[config.mk]
export PLATFORM = ihp-sg13g2
export DESIGN_NAME = id_ex_stage_reg
export DESIGN_NICKNAME = d
export VERILOG_FILES = /design/src/rtl/id_ex_stage_reg.sv
export SDC_FILE = /design/constraint.sdc
export NUM_CORES = 1
export LEC_CHECK = 0
export BUFFER_PORTS_ARGS = -buffer_cell sg13g2_buf_2
export CAP_MARGIN = 40
export CORE_UTILIZATION = 35
export DETAILED_ROUTE_END_ITERATION = 8
export PLACE_DENSITY = 0.67
export SLEW_MARGIN = 20
export SYNTH_ARGS = -nofsm -noshare
export SYNTH_HDL_FRONTEND = slang
export SYNTH_SLANG_ARGS = --single-unit
[constraint.sdc]
create_clock -name clk -period 2.5 [get_ports clk]
set_clock_uncertainty 0.05 [all_clocks]
set_input_delay 0.25 -clock clk [delete_from_list [all_inputs] [get_ports clk]]
set_output_delay 0.25 -clock clk [all_outputs]
set_load 0.01 [all_outputs]
[src/rtl/id_ex_stage_reg.sv]
// ID/EX pipeline register. It captures the register file operands with
// write-back bypass applied, inserts a single bubble on a load-use hazard,
// refreshes held operands from write-back while EX is stalled, and keeps
// a saturating count of the hazard bubbles it has inserted.
module id_ex_stage_reg #(
  parameter int CTRL_W = 8,
  parameter int CNT_W  = 16
) (
  input  logic              clk,
  input  logic              rst,
  input  logic              id_valid,
  input  logic [31:0]       id_pc,
  input  logic [4:0]        id_rs1,
  input  logic [4:0]        id_rs2,
  input  logic [4:0]        id_rd,
  input  logic [31:0]       id_rdata1,
  input  logic [31:0]       id_rdata2,
  input  logic [31:0]       id_imm,
  input  logic [CTRL_W-1:0] id_ctrl,
  input  logic              wb_en,
  input  logic [4:0]        wb_reg,
  input  logic [31:0]       wb_data,
  input  logic              flush,
  input  logic              ex_stall,
  output logic              ex_valid,
  output logic [31:0]       ex_pc,
  output logic [4:0]        ex_rs1,
  output logic [4:0]        ex_rs2,
  output logic [4:0]        ex_rd,
  output logic [31:0]       ex_op1,
  output logic [31:0]       ex_op2,
  output logic [31:0]       ex_imm,
  output logic [CTRL_W-1:0] ex_ctrl,
  output logic              hazard_stall,
  output logic [CNT_W-1:0]  stall_cnt
);

  logic              vld_p1;
  logic [31:0]       pc_p1;
  logic [4:0]        rs1_p1;
  logic [4:0]        rs2_p1;
  logic [4:0]        rd_p1;
  logic [31:0]       op1_p1;
  logic [31:0]       op2_p1;
  logic [31:0]       imm_p1;
  logic [CTRL_W-1:0] ctrl_p1;
  logic [CNT_W-1:0]  cnt_p1;

  logic [31:0]       byp1;
  logic [31:0]       byp2;
  logic [31:0]       snoop1;
  logic [31:0]       snoop2;

  // Write-back forwarding: register 0 is hard-wired and never forwarded.
  function automatic logic [31:0] fwd(input logic        en,
                                      input logic [4:0]  wreg,
                                      input logic [4:0]  rreg,
                                      input logic [31:0] wdata,
                                      input logic [31:0] rdata);
    return (en && (wreg == rreg) && (rreg != 5'd0)) ? wdata : rdata;
  endfunction

  // Saturating increment: the counter sticks at all-ones instead of wrapping.
  function automatic logic [CNT_W-1:0] sat_inc(input logic [CNT_W-1:0] v);
    if (&v) return v;
    return v + {{(CNT_W-1){1'b0}}, 1'b1};
  endfunction

  assign byp1   = fwd(wb_en, wb_reg, id_rs1, wb_data, id_rdata1);
  assign byp2   = fwd(wb_en, wb_reg, id_rs2, wb_data, id_rdata2);
  assign snoop1 = fwd(wb_en, wb_reg, rs1_p1, wb_data, op1_p1);
  assign snoop2 = fwd(wb_en, wb_reg, rs2_p1, wb_data, op2_p1);

  // Load in EX whose destination is read by the instruction in ID.
  assign hazard_stall = id_valid && vld_p1 && ctrl_p1[1] && (rd_p1 != 5'd0) &&
                        ((rd_p1 == id_rs1) || (rd_p1 == id_rs2));

  // ---- stage p0 (ID) -> p1 (EX) boundary ----
  // Register update with priority reset > flush > stall > bubble > load.
  always_ff @(posedge clk) begin
    if (rst) begin
      vld_p1  <= 1'b0;
      pc_p1   <= '0;
      rs1_p1  <= '0;
      rs2_p1  <= '0;
      rd_p1   <= '0;
      op1_p1  <= '0;
      op2_p1  <= '0;
      imm_p1  <= '0;
      ctrl_p1 <= '0;
      cnt_p1  <= '0;
    end else if (flush) begin
      vld_p1  <= 1'b0;
      ctrl_p1 <= '0;
    end else if (ex_stall) begin
      op1_p1  <= snoop1;
      op2_p1  <= snoop2;
    end else if (hazard_stall) begin
      vld_p1  <= 1'b0;
      ctrl_p1 <= '0;
      cnt_p1  <= sat_inc(cnt_p1);
    end else begin
      vld_p1  <= id_valid;
      pc_p1   <= id_pc;
      rs1_p1  <= id_rs1;
      rs2_p1  <= id_rs2;
      rd_p1   <= id_rd;
      op1_p1  <= byp1;
      op2_p1  <= byp2;
      imm_p1  <= id_imm;
      ctrl_p1 <= id_valid ? id_ctrl : '0;
    end
  end

  assign ex_valid  = vld_p1;
  assign ex_pc     = pc_p1;
  assign ex_rs1    = rs1_p1;
  assign ex_rs2    = rs2_p1;
  assign ex_rd     = rd_p1;
  assign ex_op1    = op1_p1;
  assign ex_op2    = op2_p1;
  assign ex_imm    = imm_p1;
  assign ex_ctrl   = ctrl_p1;
  assign stall_cnt = cnt_p1;

endmodule

==> results of run 1 <==
==> per-layer routing <==
metal | track usage [%] | wire, um | up-vias | share of wire (%)
Metal1 | - | - | 4286 | -
Metal3 | 14.6 | 19700 | 152 | 45
Metal2 | 21.9 | 22600 | 3576 | 52
Metal5 | 0 | 0 | - | 0
Metal4 | 0 | 1220 | 0 | 2.8
==> power by group through the flow <==
stage	registers (mW)	clock network [mW]	logic (mW)
after detailed placement	3.90	0	0.689
final	3.87	2.83	0.699
after floorplan	3.91	0	0.361
after global placement	3.89	0	0.681
after CTS	3.87	2.88	0.700
after global routing	3.88	3.01	0.771
==> timing repair <==
action,in CTS,in global routing
endpoints found under the setup margin,0,0
hold buffers,8,0
hold endpoints to repair,8,0
==> worst reg2reg max path, stage by stage, from the launching register on <==
cell             delay [ps]
sg13g2_dfrbpq_1         240
sg13g2_xor2_1           130
sg13g2_nor3_2           130
sg13g2_a22oi_1          140
sg13g2_o21ai_1          170
sg13g2_buf_8            130
sg13g2_buf_1            190
sg13g2_buf_1            260
sg13g2_mux2_1           210
sg13g2_and2_1            70
==> cells by family (layout without fill, tap and decap cells) <==
group	after synthesis	count (layout)	synth area share, %
compound gates	153	153	8.68
xor+xnor	36	36	3.21
buf+inv	160	608	8.13
flops	168	168	50.6
mux	112	112	12.5
other cells	1	168	0.0446
simple gates	279	279	16.8
==> registers in the layout, indices dropped and copies added, names as in the netlist <==
signal,flops
ex_valid,1
ex_rd,5
ex_ctrl,8
ex_rs2,5
stall_cnt,16
ex_op2,32
ex_rs1,5
ex_pc,32
ex_imm,32
ex_op1,32
==> layout by cell type (no fill, tap or decap), types with 19 or more instances in the layout <==
| cell type | synthesis | layout |
|---|---|---|
| sg13g2_xor2_1 | 19 | 19 |
| sg13g2_nor3_1 | 42 | 42 |
| sg13g2_inv_1 | 79 | 87 |
| sg13g2_nor2_1 | 21 | 21 |
| sg13g2_o21ai_1 | 79 | 79 |
| sg13g2_tiehi | 1 | 168 |
| sg13g2_and2_1 | 83 | 83 |
| sg13g2_dfrbpq_1 | 168 | 168 |
| sg13g2_nand2_1 | 20 | 20 |
| sg13g2_mux2_1 | 112 | 112 |
| sg13g2_buf_1 | 30 | 97 |
| sg13g2_nand3_1 | 40 | 40 |
| sg13g2_buf_2 | 35 | 366 |
| sg13g2_buf_8 | 7 | 34 |
| sg13g2_and4_1 | 35 | 35 |
| sg13g2_a21oi_1 | 68 | 68 |
==> area by class of cell <==
type / instances / area, um^2
fill: 2713 / 23200
clock buffer: 49 / 1500
timing repair buffer: 472 / 4180
inverter: 79 / 430
multi-input combinational: 580 / 6700
sequential: 168 / 8230
clock inverter: 8 / 43.5
tie: 168 / 1220
==> stage by stage <==
stage | instance area [um^2] | hold slack [ps] | power, mW
floorplan | 17500 | 238 | 4.27
global placement | 20600 | 221 | 4.58
detailed placement | 20600 | 227 | 4.59
CTS | 22300 | 16.7 | 7.45
global route | 22300 | 22.1 | 7.65
finish | 22300 | 33.4 | 7.40
==> worst paths after layout <==
check                          from                endpoint  depth (start not counted)
max reg2reg   ex_rd[1]$_SDFFE_PP0P_  ex_rs2[4]$_SDFFE_PP0P_                          9
min                        id_valid   ex_valid$_SDFFE_PP0N_                          3
min reg2reg  ex_op1[8]$_SDFFE_PP0P_  ex_op1[8]$_SDFFE_PP0P_                          2
max           ex_rd[1]$_SDFFE_PP0P_  ex_rs2[4]$_SDFFE_PP0P_                          9
==> qor.log, run 1 <==
INFO  place          post-place-ws=569ps
INFO  pwr            ir_drop_worst_vdd=15100uV
INFO  global_route   groute.usage.overall=8.97%
INFO  global_route   grt.overflow.total=0
INFO  timing         final-max-slew-violation-count=0
INFO  place          place.detailed.instances=1459
INFO  synth          synth_top_cells_by_count=sg13g2_dfrbpq_1, sg13g2_mux2_1, sg13g2_and2_1
INFO  timing         pins_over_their_fanout_limit=1
INFO  die            floorplan.die.width=251um
INFO  synth          proportion_of_synthesized_chip_area_in_sequential_cells=50.6%
INFO  timing         timing.slew.headroom=84.1%
INFO  route          drt-pass1-iter-count=5
INFO  place          count_of_buffers_from_port_buffering=362
INFO  timing         timing.final.crit_period=1850ps
INFO  timing         final-setup-viol-count=0
INFO  route          drt_first_iter_violations=375
INFO  clock_tree     tritoncts=built
INFO  status         failing_checks=max-fanout violations
INFO  final_layout   final_layout_size_suffix_gt1_share=27.6%
INFO  clock_tree     cts_resized=0
INFO  worst_setup_path critical_path.most_common_cell=sg13g2_buf_1
INFO  worst_setup_path path_type_of_the_worst_setup_path=flip-flop to flip-flop
INFO  final_layout   fin_util=49.0%
INFO  pwr            power.density=332nW/um^2
INFO  global_route   grt_max_degree=17
INFO  die            floorplan.die_area=62800um^2
INFO  final_layout   antenna_cells_inserted=0
INFO  die            io_pins=363
INFO  final_layout   layout_nets=1712
INFO  synth          synth-seq-cells=168
INFO  synth          syn-instance-count=909
INFO  worst_setup_path critPathCaptureType=flip-flop
INFO  route          avgViaCountPerCell=5.26
INFO  route          drt-total-wl=43.5mm
INFO  worst_setup_path start_kind=flip-flop
INFO  worst_setup_path path_max_fanout=8
INFO  place          place.gp.congestion=0.561
INFO  clock_tree     cts_inserted_buffers=49
INFO  global_route   first_global_vias=8569
INFO  pwr            power.leakage=1580nW
INFO  pwr            internal_power=6.07mW
INFO  synth          post-synth-top-area-cell=sg13g2_dfrbpq_1
INFO  synth          synthesis.area=16300um^2
INFO  timing         max_freq=539MHz
INFO  timing         finalWorstSetupSlack=645ps
INFO  die            row_count=56
INFO  die            floorplan.initialDensity=35.7%
INFO  clock_tree     post-cts-setup-buffers=0
INFO  pwr            netSwitchingPower=1.33mW
INFO  synth          yosysMostFrequentCell=sg13g2_dfrbpq_1
INFO  clock_tree     clock_pin_transition_on_the_worst_setup_and_hold_timing_paths=30ps
INFO  synth          post_synth_num_cell_types=34
INFO  pwr            combinationalPowerShare=9.5%
INFO  synth          syn_avg_cell_area=17.9um^2
INFO  synth          post_synth_main_area_contributors=sg13g2_dfrbpq_1, sg13g2_mux2_1, sg13g2_and2_1, sg13g2_o21ai_1, sg13g2_a21oi_1
INFO  clock_tree     ctsRootBufferMaster=sg13g2_buf_8
INFO  pwr            seq_power_share=52.3%
INFO  route          antenna_left=0
INFO  global_route   wire_length_of_the_first_global_routing_pass=63.3mm
INFO  timing         hold_viol_final=0
INFO  synth          yosysTopAreaCellShare=50.6%
INFO  place          hpwl=36.2mm
INFO  die            core_ar=45500um^2
INFO  timing         final.period_utilization=74.2%
INFO  worst_setup_path timing.reg2reg.setup_slack=650ps
INFO  clock_tree     worst_skew_pair.late_latency=370ps
INFO  worst_setup_path sequence_of_cells_on_the_critical_path=xor2_1 -> nor3_2 -> a22oi_1 -> o21ai_1 -> buf_8 -> buf_1 -> buf_1 -> mux2_1 -> and2_1
INFO  clock_tree     cts_sinks=168
INFO  worst_setup_path max_stage_delay=260ps
INFO  pwr            power_frac_clock=38.3%
INFO  worst_setup_path path_delay_family=buffers and inverters
INFO  timing         setup_tns=0ps
INFO  route          number_of_design_rule_violations_left_after_detail_routing=0
INFO  timing         worstMarginPinSlew=400ps
INFO  worst_setup_path cp_data_required_time=2710ps
INFO  final_layout   synthToLayoutAreaGrowth=37.2%
INFO  clock_tree     cts_buffer_depth=3
INFO  synth          synth.yosys.warnings=1
INFO  pwr            sw_frac_of_total=17.9%
INFO  synth          synth-main-ff-cell=sg13g2_dfrbpq_1
INFO  die            die_height=251um
INFO  worst_setup_path slowest_stage=sg13g2_buf_1
INFO  flow_run       max-cap-violations=0
INFO  min_path       timing.hold.worst.class=primary input to flip-flop
INFO  die            tap_cells=0
INFO  final_layout   finalNonFillerCells=1524
INFO  status         status=finished, violations left
INFO  global_route   antenna_found_initial=0
INFO  worst_setup_path cp.buffers_inverters=3
INFO  route          wl_per_cell=28.5um
INFO  worst_setup_path worstPathArrival=2060ps
INFO  timing         rsz0062_at_grt=false
INFO  route          vias=8014
INFO  clock_tree     cts.htree.levels=5
No activity file was read; power rests on OpenSTA's default activity.
==> inputs of run 2 (changes only) <==
ABC_AREA = 1   (was not set)
PLACE_DENSITY = 0.71   (was 0.67)
clock period = 1.7 ns   (was 2.5 ns; I/O delays follow)
==> run 2 against run 1 <==
The flow still finishes with violations (max-fanout violations). Clock power up 48%. Critical path type is now primary input to flip-flop. Register-to-register slack worse by 620 ps. Final cell count up 13%.
==> qor.log, run 2 <==
INFO  timing         hold_viol_final=0
INFO  route          wl_metal3=19.1mm
INFO  worst_setup_path cp_data_required_time=1900ps
INFO  route          vias=8971
INFO  die            floorplan.die_area=58900um^2
INFO  clock_tree     cts_buffer_depth=3
INFO  synth          syn_avg_cell_area=16.2um^2
INFO  timing         final-setup-viol-count=0
INFO  place          count_of_buffers_from_port_buffering=362
INFO  synth          synth.yosys.warnings=1
INFO  place          place.detailed.instances=1523
INFO  place          hpwl=34.1mm
INFO  timing         finalWorstSetupSlack=27.2ps
INFO  route          wl_per_cell=26.2um
INFO  route          drt-metal2-wl=24.4mm
INFO  route          wl_metal4=1.82mm
INFO  timing         max_freq=598MHz
INFO  timing         final-max-slew-violation-count=0
INFO  worst_setup_path worstPathArrival=1880ps
INFO  synth          synthesis.area=15100um^2
INFO  die            row_count=54
INFO  timing         final.period_utilization=98.4%
INFO  worst_setup_path timing.reg2reg.setup_slack=30ps
INFO  pwr            power.density=461nW/um^2
INFO  worst_setup_path max_stage_delay=380ps
INFO  global_route   antenna_found_initial=0
INFO  pwr            ir_drop_worst_vdd=15100uV
INFO  timing         worstMarginPinSlew=202ps
INFO  synth          synth-seq-cells=168
INFO  worst_setup_path slowest_stage=sg13g2_dlygate4sd3_1
INFO  clock_tree     cts_inserted_buffers=49
INFO  final_layout   final_layout_size_suffix_gt1_share=29.7%
INFO  route          number_of_design_rule_violations_left_after_detail_routing=0
INFO  global_route   groute.usage.overall=9.88%
INFO  min_path       hold_end=ex_valid$_SDFFE_PP0N_
INFO  flow_run       max-cap-violations=0
INFO  worst_setup_path sequence_of_cells_on_the_critical_path=dlygate4sd3_1 -> buf_2 -> inv_1 -> nor2_1 -> nor4_2 -> a22oi_1 -> nor2b_2 -> nand2_1 -> nor2_2 -> buf_2 -> buf_1 -> nand3_1 -> nand2_1 -> nor2_1
INFO  min_path       hold_start=flush
INFO  global_route   wire_length_of_the_first_global_routing_pass=66.1mm
INFO  global_route   grt_max_degree=17
INFO  worst_setup_path start_kind=primary input
INFO  timing         timing.final.crit_period=1670ps
INFO  synth          post-synth-top-area-cell=sg13g2_dfrbpq_1
INFO  clock_tree     ctsRootBufferMaster=sg13g2_buf_8
INFO  synth          synth-main-ff-cell=sg13g2_dfrbpq_1
INFO  synth          synth_top_cells_by_count=sg13g2_a21oi_1, sg13g2_dfrbpq_1, sg13g2_o21ai_1
INFO  worst_setup_path path_type_of_the_worst_setup_path=primary input to flip-flop
INFO  final_layout   mostFrequentLayoutCell=sg13g2_buf_2
INFO  route          antenna_left=0
INFO  clock_tree     clock_pin_transition_on_the_worst_setup_and_hold_timing_paths=30ps
INFO  timing         timing.slew.headroom=92.0%
INFO  pwr            power.leakage=1340nW
INFO  route          drt-pass1-iter-count=4
INFO  clock_tree     worst_skew_pair.late_latency=370ps
INFO  synth          proportion_of_synthesized_chip_area_in_sequential_cells=54.5%
INFO  die            floorplan.initialDensity=35.7%
INFO  route          avgViaCountPerCell=5.20
INFO  synth          yosysTopAreaCellShare=54.5%
INFO  min_path       timing.hold.worst.class=primary input to flip-flop
INFO  die            floorplan.die.width=243um
INFO  global_route   first_global_vias=9151
INFO  timing         whs=13.5ps
INFO  die            tap_cells=0
INFO  global_route   grt.overflow.total=0
INFO  final_layout   layout_nets=1913
INFO  status         failing_checks=max-fanout violations
INFO  worst_setup_path path_max_fanout=8
INFO  place          place.gp.congestion=0.609
INFO  die            die_height=243um
INFO  place          post-place-ws=-8.52ps
INFO  clock_tree     tritoncts=built
INFO  final_layout   finalNonFillerCells=1726
INFO  worst_setup_path r2r_cells=17
INFO  route          drt_first_iter_violations=552
INFO  clock_tree     cts_sinks=168
INFO  synth          post_synth_num_cell_types=29
INFO  synth          syn-instance-count=933
INFO  worst_setup_path critical_path.reg2reg.startpoint=stall_cnt[1]$_SDFFE_PP0P_
INFO  worst_setup_path critPathCaptureType=flip-flop
INFO  worst_setup_path rr_endpoint=stall_cnt[8]$_SDFFE_PP0P_
INFO  final_layout   synthToLayoutAreaGrowth=59.8%
INFO  final_layout   antenna_cells_inserted=0
INFO  final_layout   layout.cells.most_common_list=sg13g2_buf_2, sg13g2_a21oi_1, sg13g2_tiehi
INFO  timing         rsz0062_at_grt=true
INFO  min_path       whs_path_depth=4
INFO  timing         pins_over_their_fanout_limit=1
INFO  clock_tree     cts.htree.levels=5
INFO  die            core_ar=42300um^2
INFO  die            io_pins=363
INFO  status         status=finished, violations left
INFO  synth          yosysMostFrequentCell=sg13g2_a21oi_1
INFO  route          drt-total-wl=45.3mm
INFO  synth          post_synth_main_area_contributors=sg13g2_dfrbpq_1, sg13g2_a21oi_1, sg13g2_o21ai_1, sg13g2_inv_1, sg13g2_mux2_1
[run 2: layout make-up]
type / instances / area, um^2
fill: 2231 / 18200
sequential: 168 / 8240
timing repair buffer: 638 / 6780
multi-input combinational: 562 / 5620
clock buffer: 50 / 1510
tie: 168 / 1220
inverter: 132 / 724
clock inverter: 8 / 43.5
[run 2: worst max path at each step]
stage                     slack (ps)                        end  depth (start not counted)                       from
final                             30  stall_cnt[1]$_SDFFE_PP0P_                         14                  id_rs1[3]
after global routing            -110  stall_cnt[8]$_SDFFE_PP0P_                         17  stall_cnt[1]$_SDFFE_PP0P_
after CTS                          8      ex_pc[1]$_SDFFE_PP0P_                         15                  id_rs1[3]
after detailed placement          -9    ex_op2[27]$_SDFFE_PP0P_                         13                  id_rs1[3]
after global placement            30  stall_cnt[0]$_SDFFE_PP0P_                         11      ex_rd[0]$_SDFFE_PP0P_
after floorplan                   20  stall_cnt[9]$_SDFFE_PP0P_                         12  stall_cnt[2]$_SDFFE_PP0P_
[run 2: layer usage]
| layer | global-route usage, % | up-vias | share of wire, % |
|---|---|---|---|
| Metal5 | 0 | - | 0.011 |
| Metal1 | - | 4669 | - |
| Metal3 | 15.1 | 239 | 42 |
| Metal2 | 24.8 | 4061 | 54 |
| Metal4 | 0.570 | 2 | 4.0 |
[run 2: worst max-delay path, delay by kind of cell]
family,cells,cell delay (ps)
buffers and inverters,5,820
AO/OA/AOI/OAI,1,110
AND/OR/NAND/NOR,8,780
[run 2: power breakdown]
group,switching [mW],internal [mW]
clock,1.37,2.81
sequential,0.0838,5.63
combinational,0.592,0.636
total,2.05,9.07
[run 2: repair_timing]
item | CTS | global route
gates resized for setup | 1 | 28
setup endpoints to repair | 9 | 132
pin swaps | 0 | 16
hold endpoints to repair | 116 | 4
setup buffers | 0 | 20
hold buffers | 123 | 4
[run 2: logic make-up after synthesis]
| group | after synthesis | synth area share, % |
|---|---|---|
| flops | 168 | 54.5 |
| xor+xnor | 24 | 2.31 |
| buf+inv | 202 | 8.61 |
| simple gates | 151 | 9.17 |
| mux | 32 | 3.84 |
| other cells | 1 | 0.0480 |
| compound gates | 355 | 21.6 |
[run 2: stage by stage]
stage	power, mW	utilization (%)	area (um^2)	TNS [ps]
after CTS	11.2	56.3	23800	0
after global routing	11.5	57.0	24100	-755
final	11.1	57.0	24100	0
after global placement	6.74	47.9	20300	0
after floorplan	6.20	-	16300	0
after detailed placement	6.76	47.9	20300	-34.7
==> inputs of run 3 (changes only) <==
CORE_ASPECT_RATIO = 0.75   (was not set)
clock period = 1.3 ns   (was 1.7 ns; I/O delays follow)
==> run 3 against run 2 <==
The flow finishes with violations (max-fanout violations, negative setup slack). Clock power up 31%. Sequential power up 31%. Via count up 12%. Combinational power up 72%. Critical path depth down 1. Worst setup slack worse by 330 ps. Highest routed layer is now Metal4. Final cell count up 7.5%. Critical endpoint unchanged. Sequential share of layout area down 4.2 points.
==> qor.log, run 3 (synthesized netlist as in run 2, its figures left out) <==
INFO  timing         timing.slew.headroom=91.0%
INFO  die            floorplan.die.width=275um
INFO  min_path       whs_path_depth=4
INFO  die            die_height=215um
INFO  global_route   use_metal2=29.8%
INFO  die            row_count=47
INFO  route          number_of_design_rule_violations_left_after_detail_routing=0
INFO  global_route   use_metal4=0.546%
INFO  clock_tree     tritoncts=built
INFO  die            io_pins=363
INFO  final_layout   num-fill-cells=1987
INFO  place          count_of_buffers_from_port_buffering=362
INFO  worst_setup_path path_max_fanout=6
INFO  clock_tree     worst_skew_pair.late_latency=370ps
INFO  route          drt-total-wl=52.1mm
INFO  global_route   grt.overflow.total=0
INFO  route          drt_first_iter_violations=649
INFO  clock_tree     ctsRootBufferMaster=sg13g2_buf_8
INFO  pwr            power=15.1mW
INFO  global_route   first_global_vias=10000
INFO  place          placed_cell_area=21400um^2
INFO  pwr            power.density=547nW/um^2
INFO  timing         max_freq=625MHz
INFO  final_layout   final_cell_area=27500um^2
INFO  worst_setup_path r2r_cells=13
INFO  die            floorplan.initialDensity=35.5%
INFO  global_route   antenna_found_initial=0
INFO  global_route   grt_max_degree=17
INFO  worst_setup_path path_type_of_the_worst_setup_path=flip-flop to flip-flop
INFO  timing         pins_over_their_fanout_limit=1
INFO  timing         final.period_utilization=123%
INFO  global_route   globalRoutemetal3Util=15.8%
INFO  route          vias=10000
INFO  worst_setup_path critPathCaptureType=flip-flop
INFO  die            tap_cells=0
INFO  place          hpwl=36.1mm
INFO  timing         rsz0062_at_grt=true
INFO  place          place.gp.congestion=0.604
INFO  final_layout   antenna_cells_inserted=0
INFO  clock_tree     cts_sinks=168
INFO  pwr            ir_drop_worst_vdd=11400uV
INFO  worst_setup_path worstPathArrival=1800ps
INFO  clock_tree     clock_pin_transition_on_the_worst_setup_and_hold_timing_paths=30ps
INFO  timing         final-setup-viol-count=169
INFO  die            floorplan.die_area=59100um^2
INFO  status         failing_checks=max-fanout violations, negative setup slack
INFO  final_layout   final_layout_size_suffix_gt1_share=32.8%
INFO  global_route   groute.usage.overall=11.1%
INFO  timing         finalWorstSetupSlack=-300ps
INFO  global_route   top_usage_layer=Metal2
INFO  min_path       timing.hold.worst.class=primary input to flip-flop
INFO  final_layout   mostFrequentLayoutCell=sg13g2_buf_2
INFO  timing         worstMarginPinSlew=226ps
INFO  timing         whs=24.5ps
INFO  route          avgViaCountPerCell=5.40
INFO  global_route   wire_length_of_the_first_global_routing_pass=75.2mm
INFO  clock_tree     cts_inserted_buffers=49
INFO  route          wl_per_cell=28.1um
INFO  worst_setup_path start_kind=flip-flop
INFO  pwr            power.leakage=1230nW
INFO  flow_run       max-cap-violations=0
INFO  route          drt-pass1-iter-count=5
INFO  clock_tree     cts.htree.levels=5
INFO  timing         final-max-slew-violation-count=0
INFO  final_layout   synthToLayoutAreaGrowth=82.3%
INFO  final_layout   layout_nets=2041
INFO  clock_tree     cts_buffer_depth=3
INFO  timing         timing.final.crit_period=1600ps
INFO  route          antenna_left=0
INFO  final_layout   layout.cells.most_common_list=sg13g2_buf_2, sg13g2_a21oi_1, sg13g2_tiehi
INFO  timing         hold_viol_final=0
INFO  worst_setup_path cp_data_required_time=1500ps
INFO  die            core_ar=42600um^2
INFO  status         status=finished, violations left
run 3: layout make-up:
type / instances / area [um^2] / share of cell area (%)
sequential: 168 / 8250 / 29.9
timing repair buffer: 766 / 10000 / 36.5
inverter: 132 / 738 / 2.68
clock buffer: 52 / 1530 / 5.54
multi-input combinational: 562 / 5720 / 20.8
clock inverter: 8 / 43.5 / 0.158
tie: 168 / 1220 / 4.43
run 3: critical path, stage by stage (launching register included):
cell	delay [ps]
sg13g2_dfrbpq_2	200
sg13g2_xor2_1	120
sg13g2_nor4_2	190
sg13g2_a22oi_1	130
sg13g2_nor2b_2	90
sg13g2_buf_2	100
sg13g2_nand2_2	90
sg13g2_nor2_2	90
sg13g2_buf_8	100
sg13g2_nand2_2	80
sg13g2_nand2_2	70
sg13g2_buf_8	90
sg13g2_nor2_2	30
sg13g2_nor2_1	50
run 3: routing by layer:
| layer | vias to the layer above | wire [um] |
|---|---|---|
| Metal5 | - | 0 |
| Metal4 | 0 | 3110 |
| Metal3 | 404 | 20200 |
| Metal1 | 4937 | - |
| Metal2 | 4685 | 28800 |
run 3: path summary, 6_finish.rpt:
kind                           start                         to  slack [ps]
max reg2reg    ex_rd[4]$_SDFFE_PP0P_  stall_cnt[1]$_SDFFE_PP0P_        -300
min reg2reg  ex_op1[13]$_SDFFE_PP0P_    ex_op1[13]$_SDFFE_PP0P_         230
min                     id_rdata1[6]     ex_op1[6]$_SDFFE_PP0P_          20
max            ex_rd[4]$_SDFFE_PP0P_  stall_cnt[1]$_SDFFE_PP0P_        -300
run 3: repair_timing:
action | in CTS | in global routing
setup buffers | 28 | 17
endpoints found under the setup margin | 169 | 170
hold endpoints to repair | 122 | 1
resized for setup | 133 | 53
gates cloned | 0 | 0
pin swaps | 64 | 32
hold buffers | 152 | 1
run 3: where the power goes:
group | switching (mW) | total (mW) | internal [mW]
clock network | 1.78 | 5.47 | 3.69
logic | 0.918 | 2.11 | 1.20
registers | 0.115 | 7.48 | 7.36
total | 2.81 | 15.1 | 12.2
run 3: metrics by stage:
step	TNS, ps	cells	setup slack (ps)	utilization, %
after global routing	-50400	1856	-413	64.7
final	-33890	1856	-300	64.7
after global placement	-28210	1605	-284	50.2
after detailed placement	-33580	1608	-468	50.3
after CTS	-20070	1846	-189	63.4
after floorplan	-5700	1100	-373	-
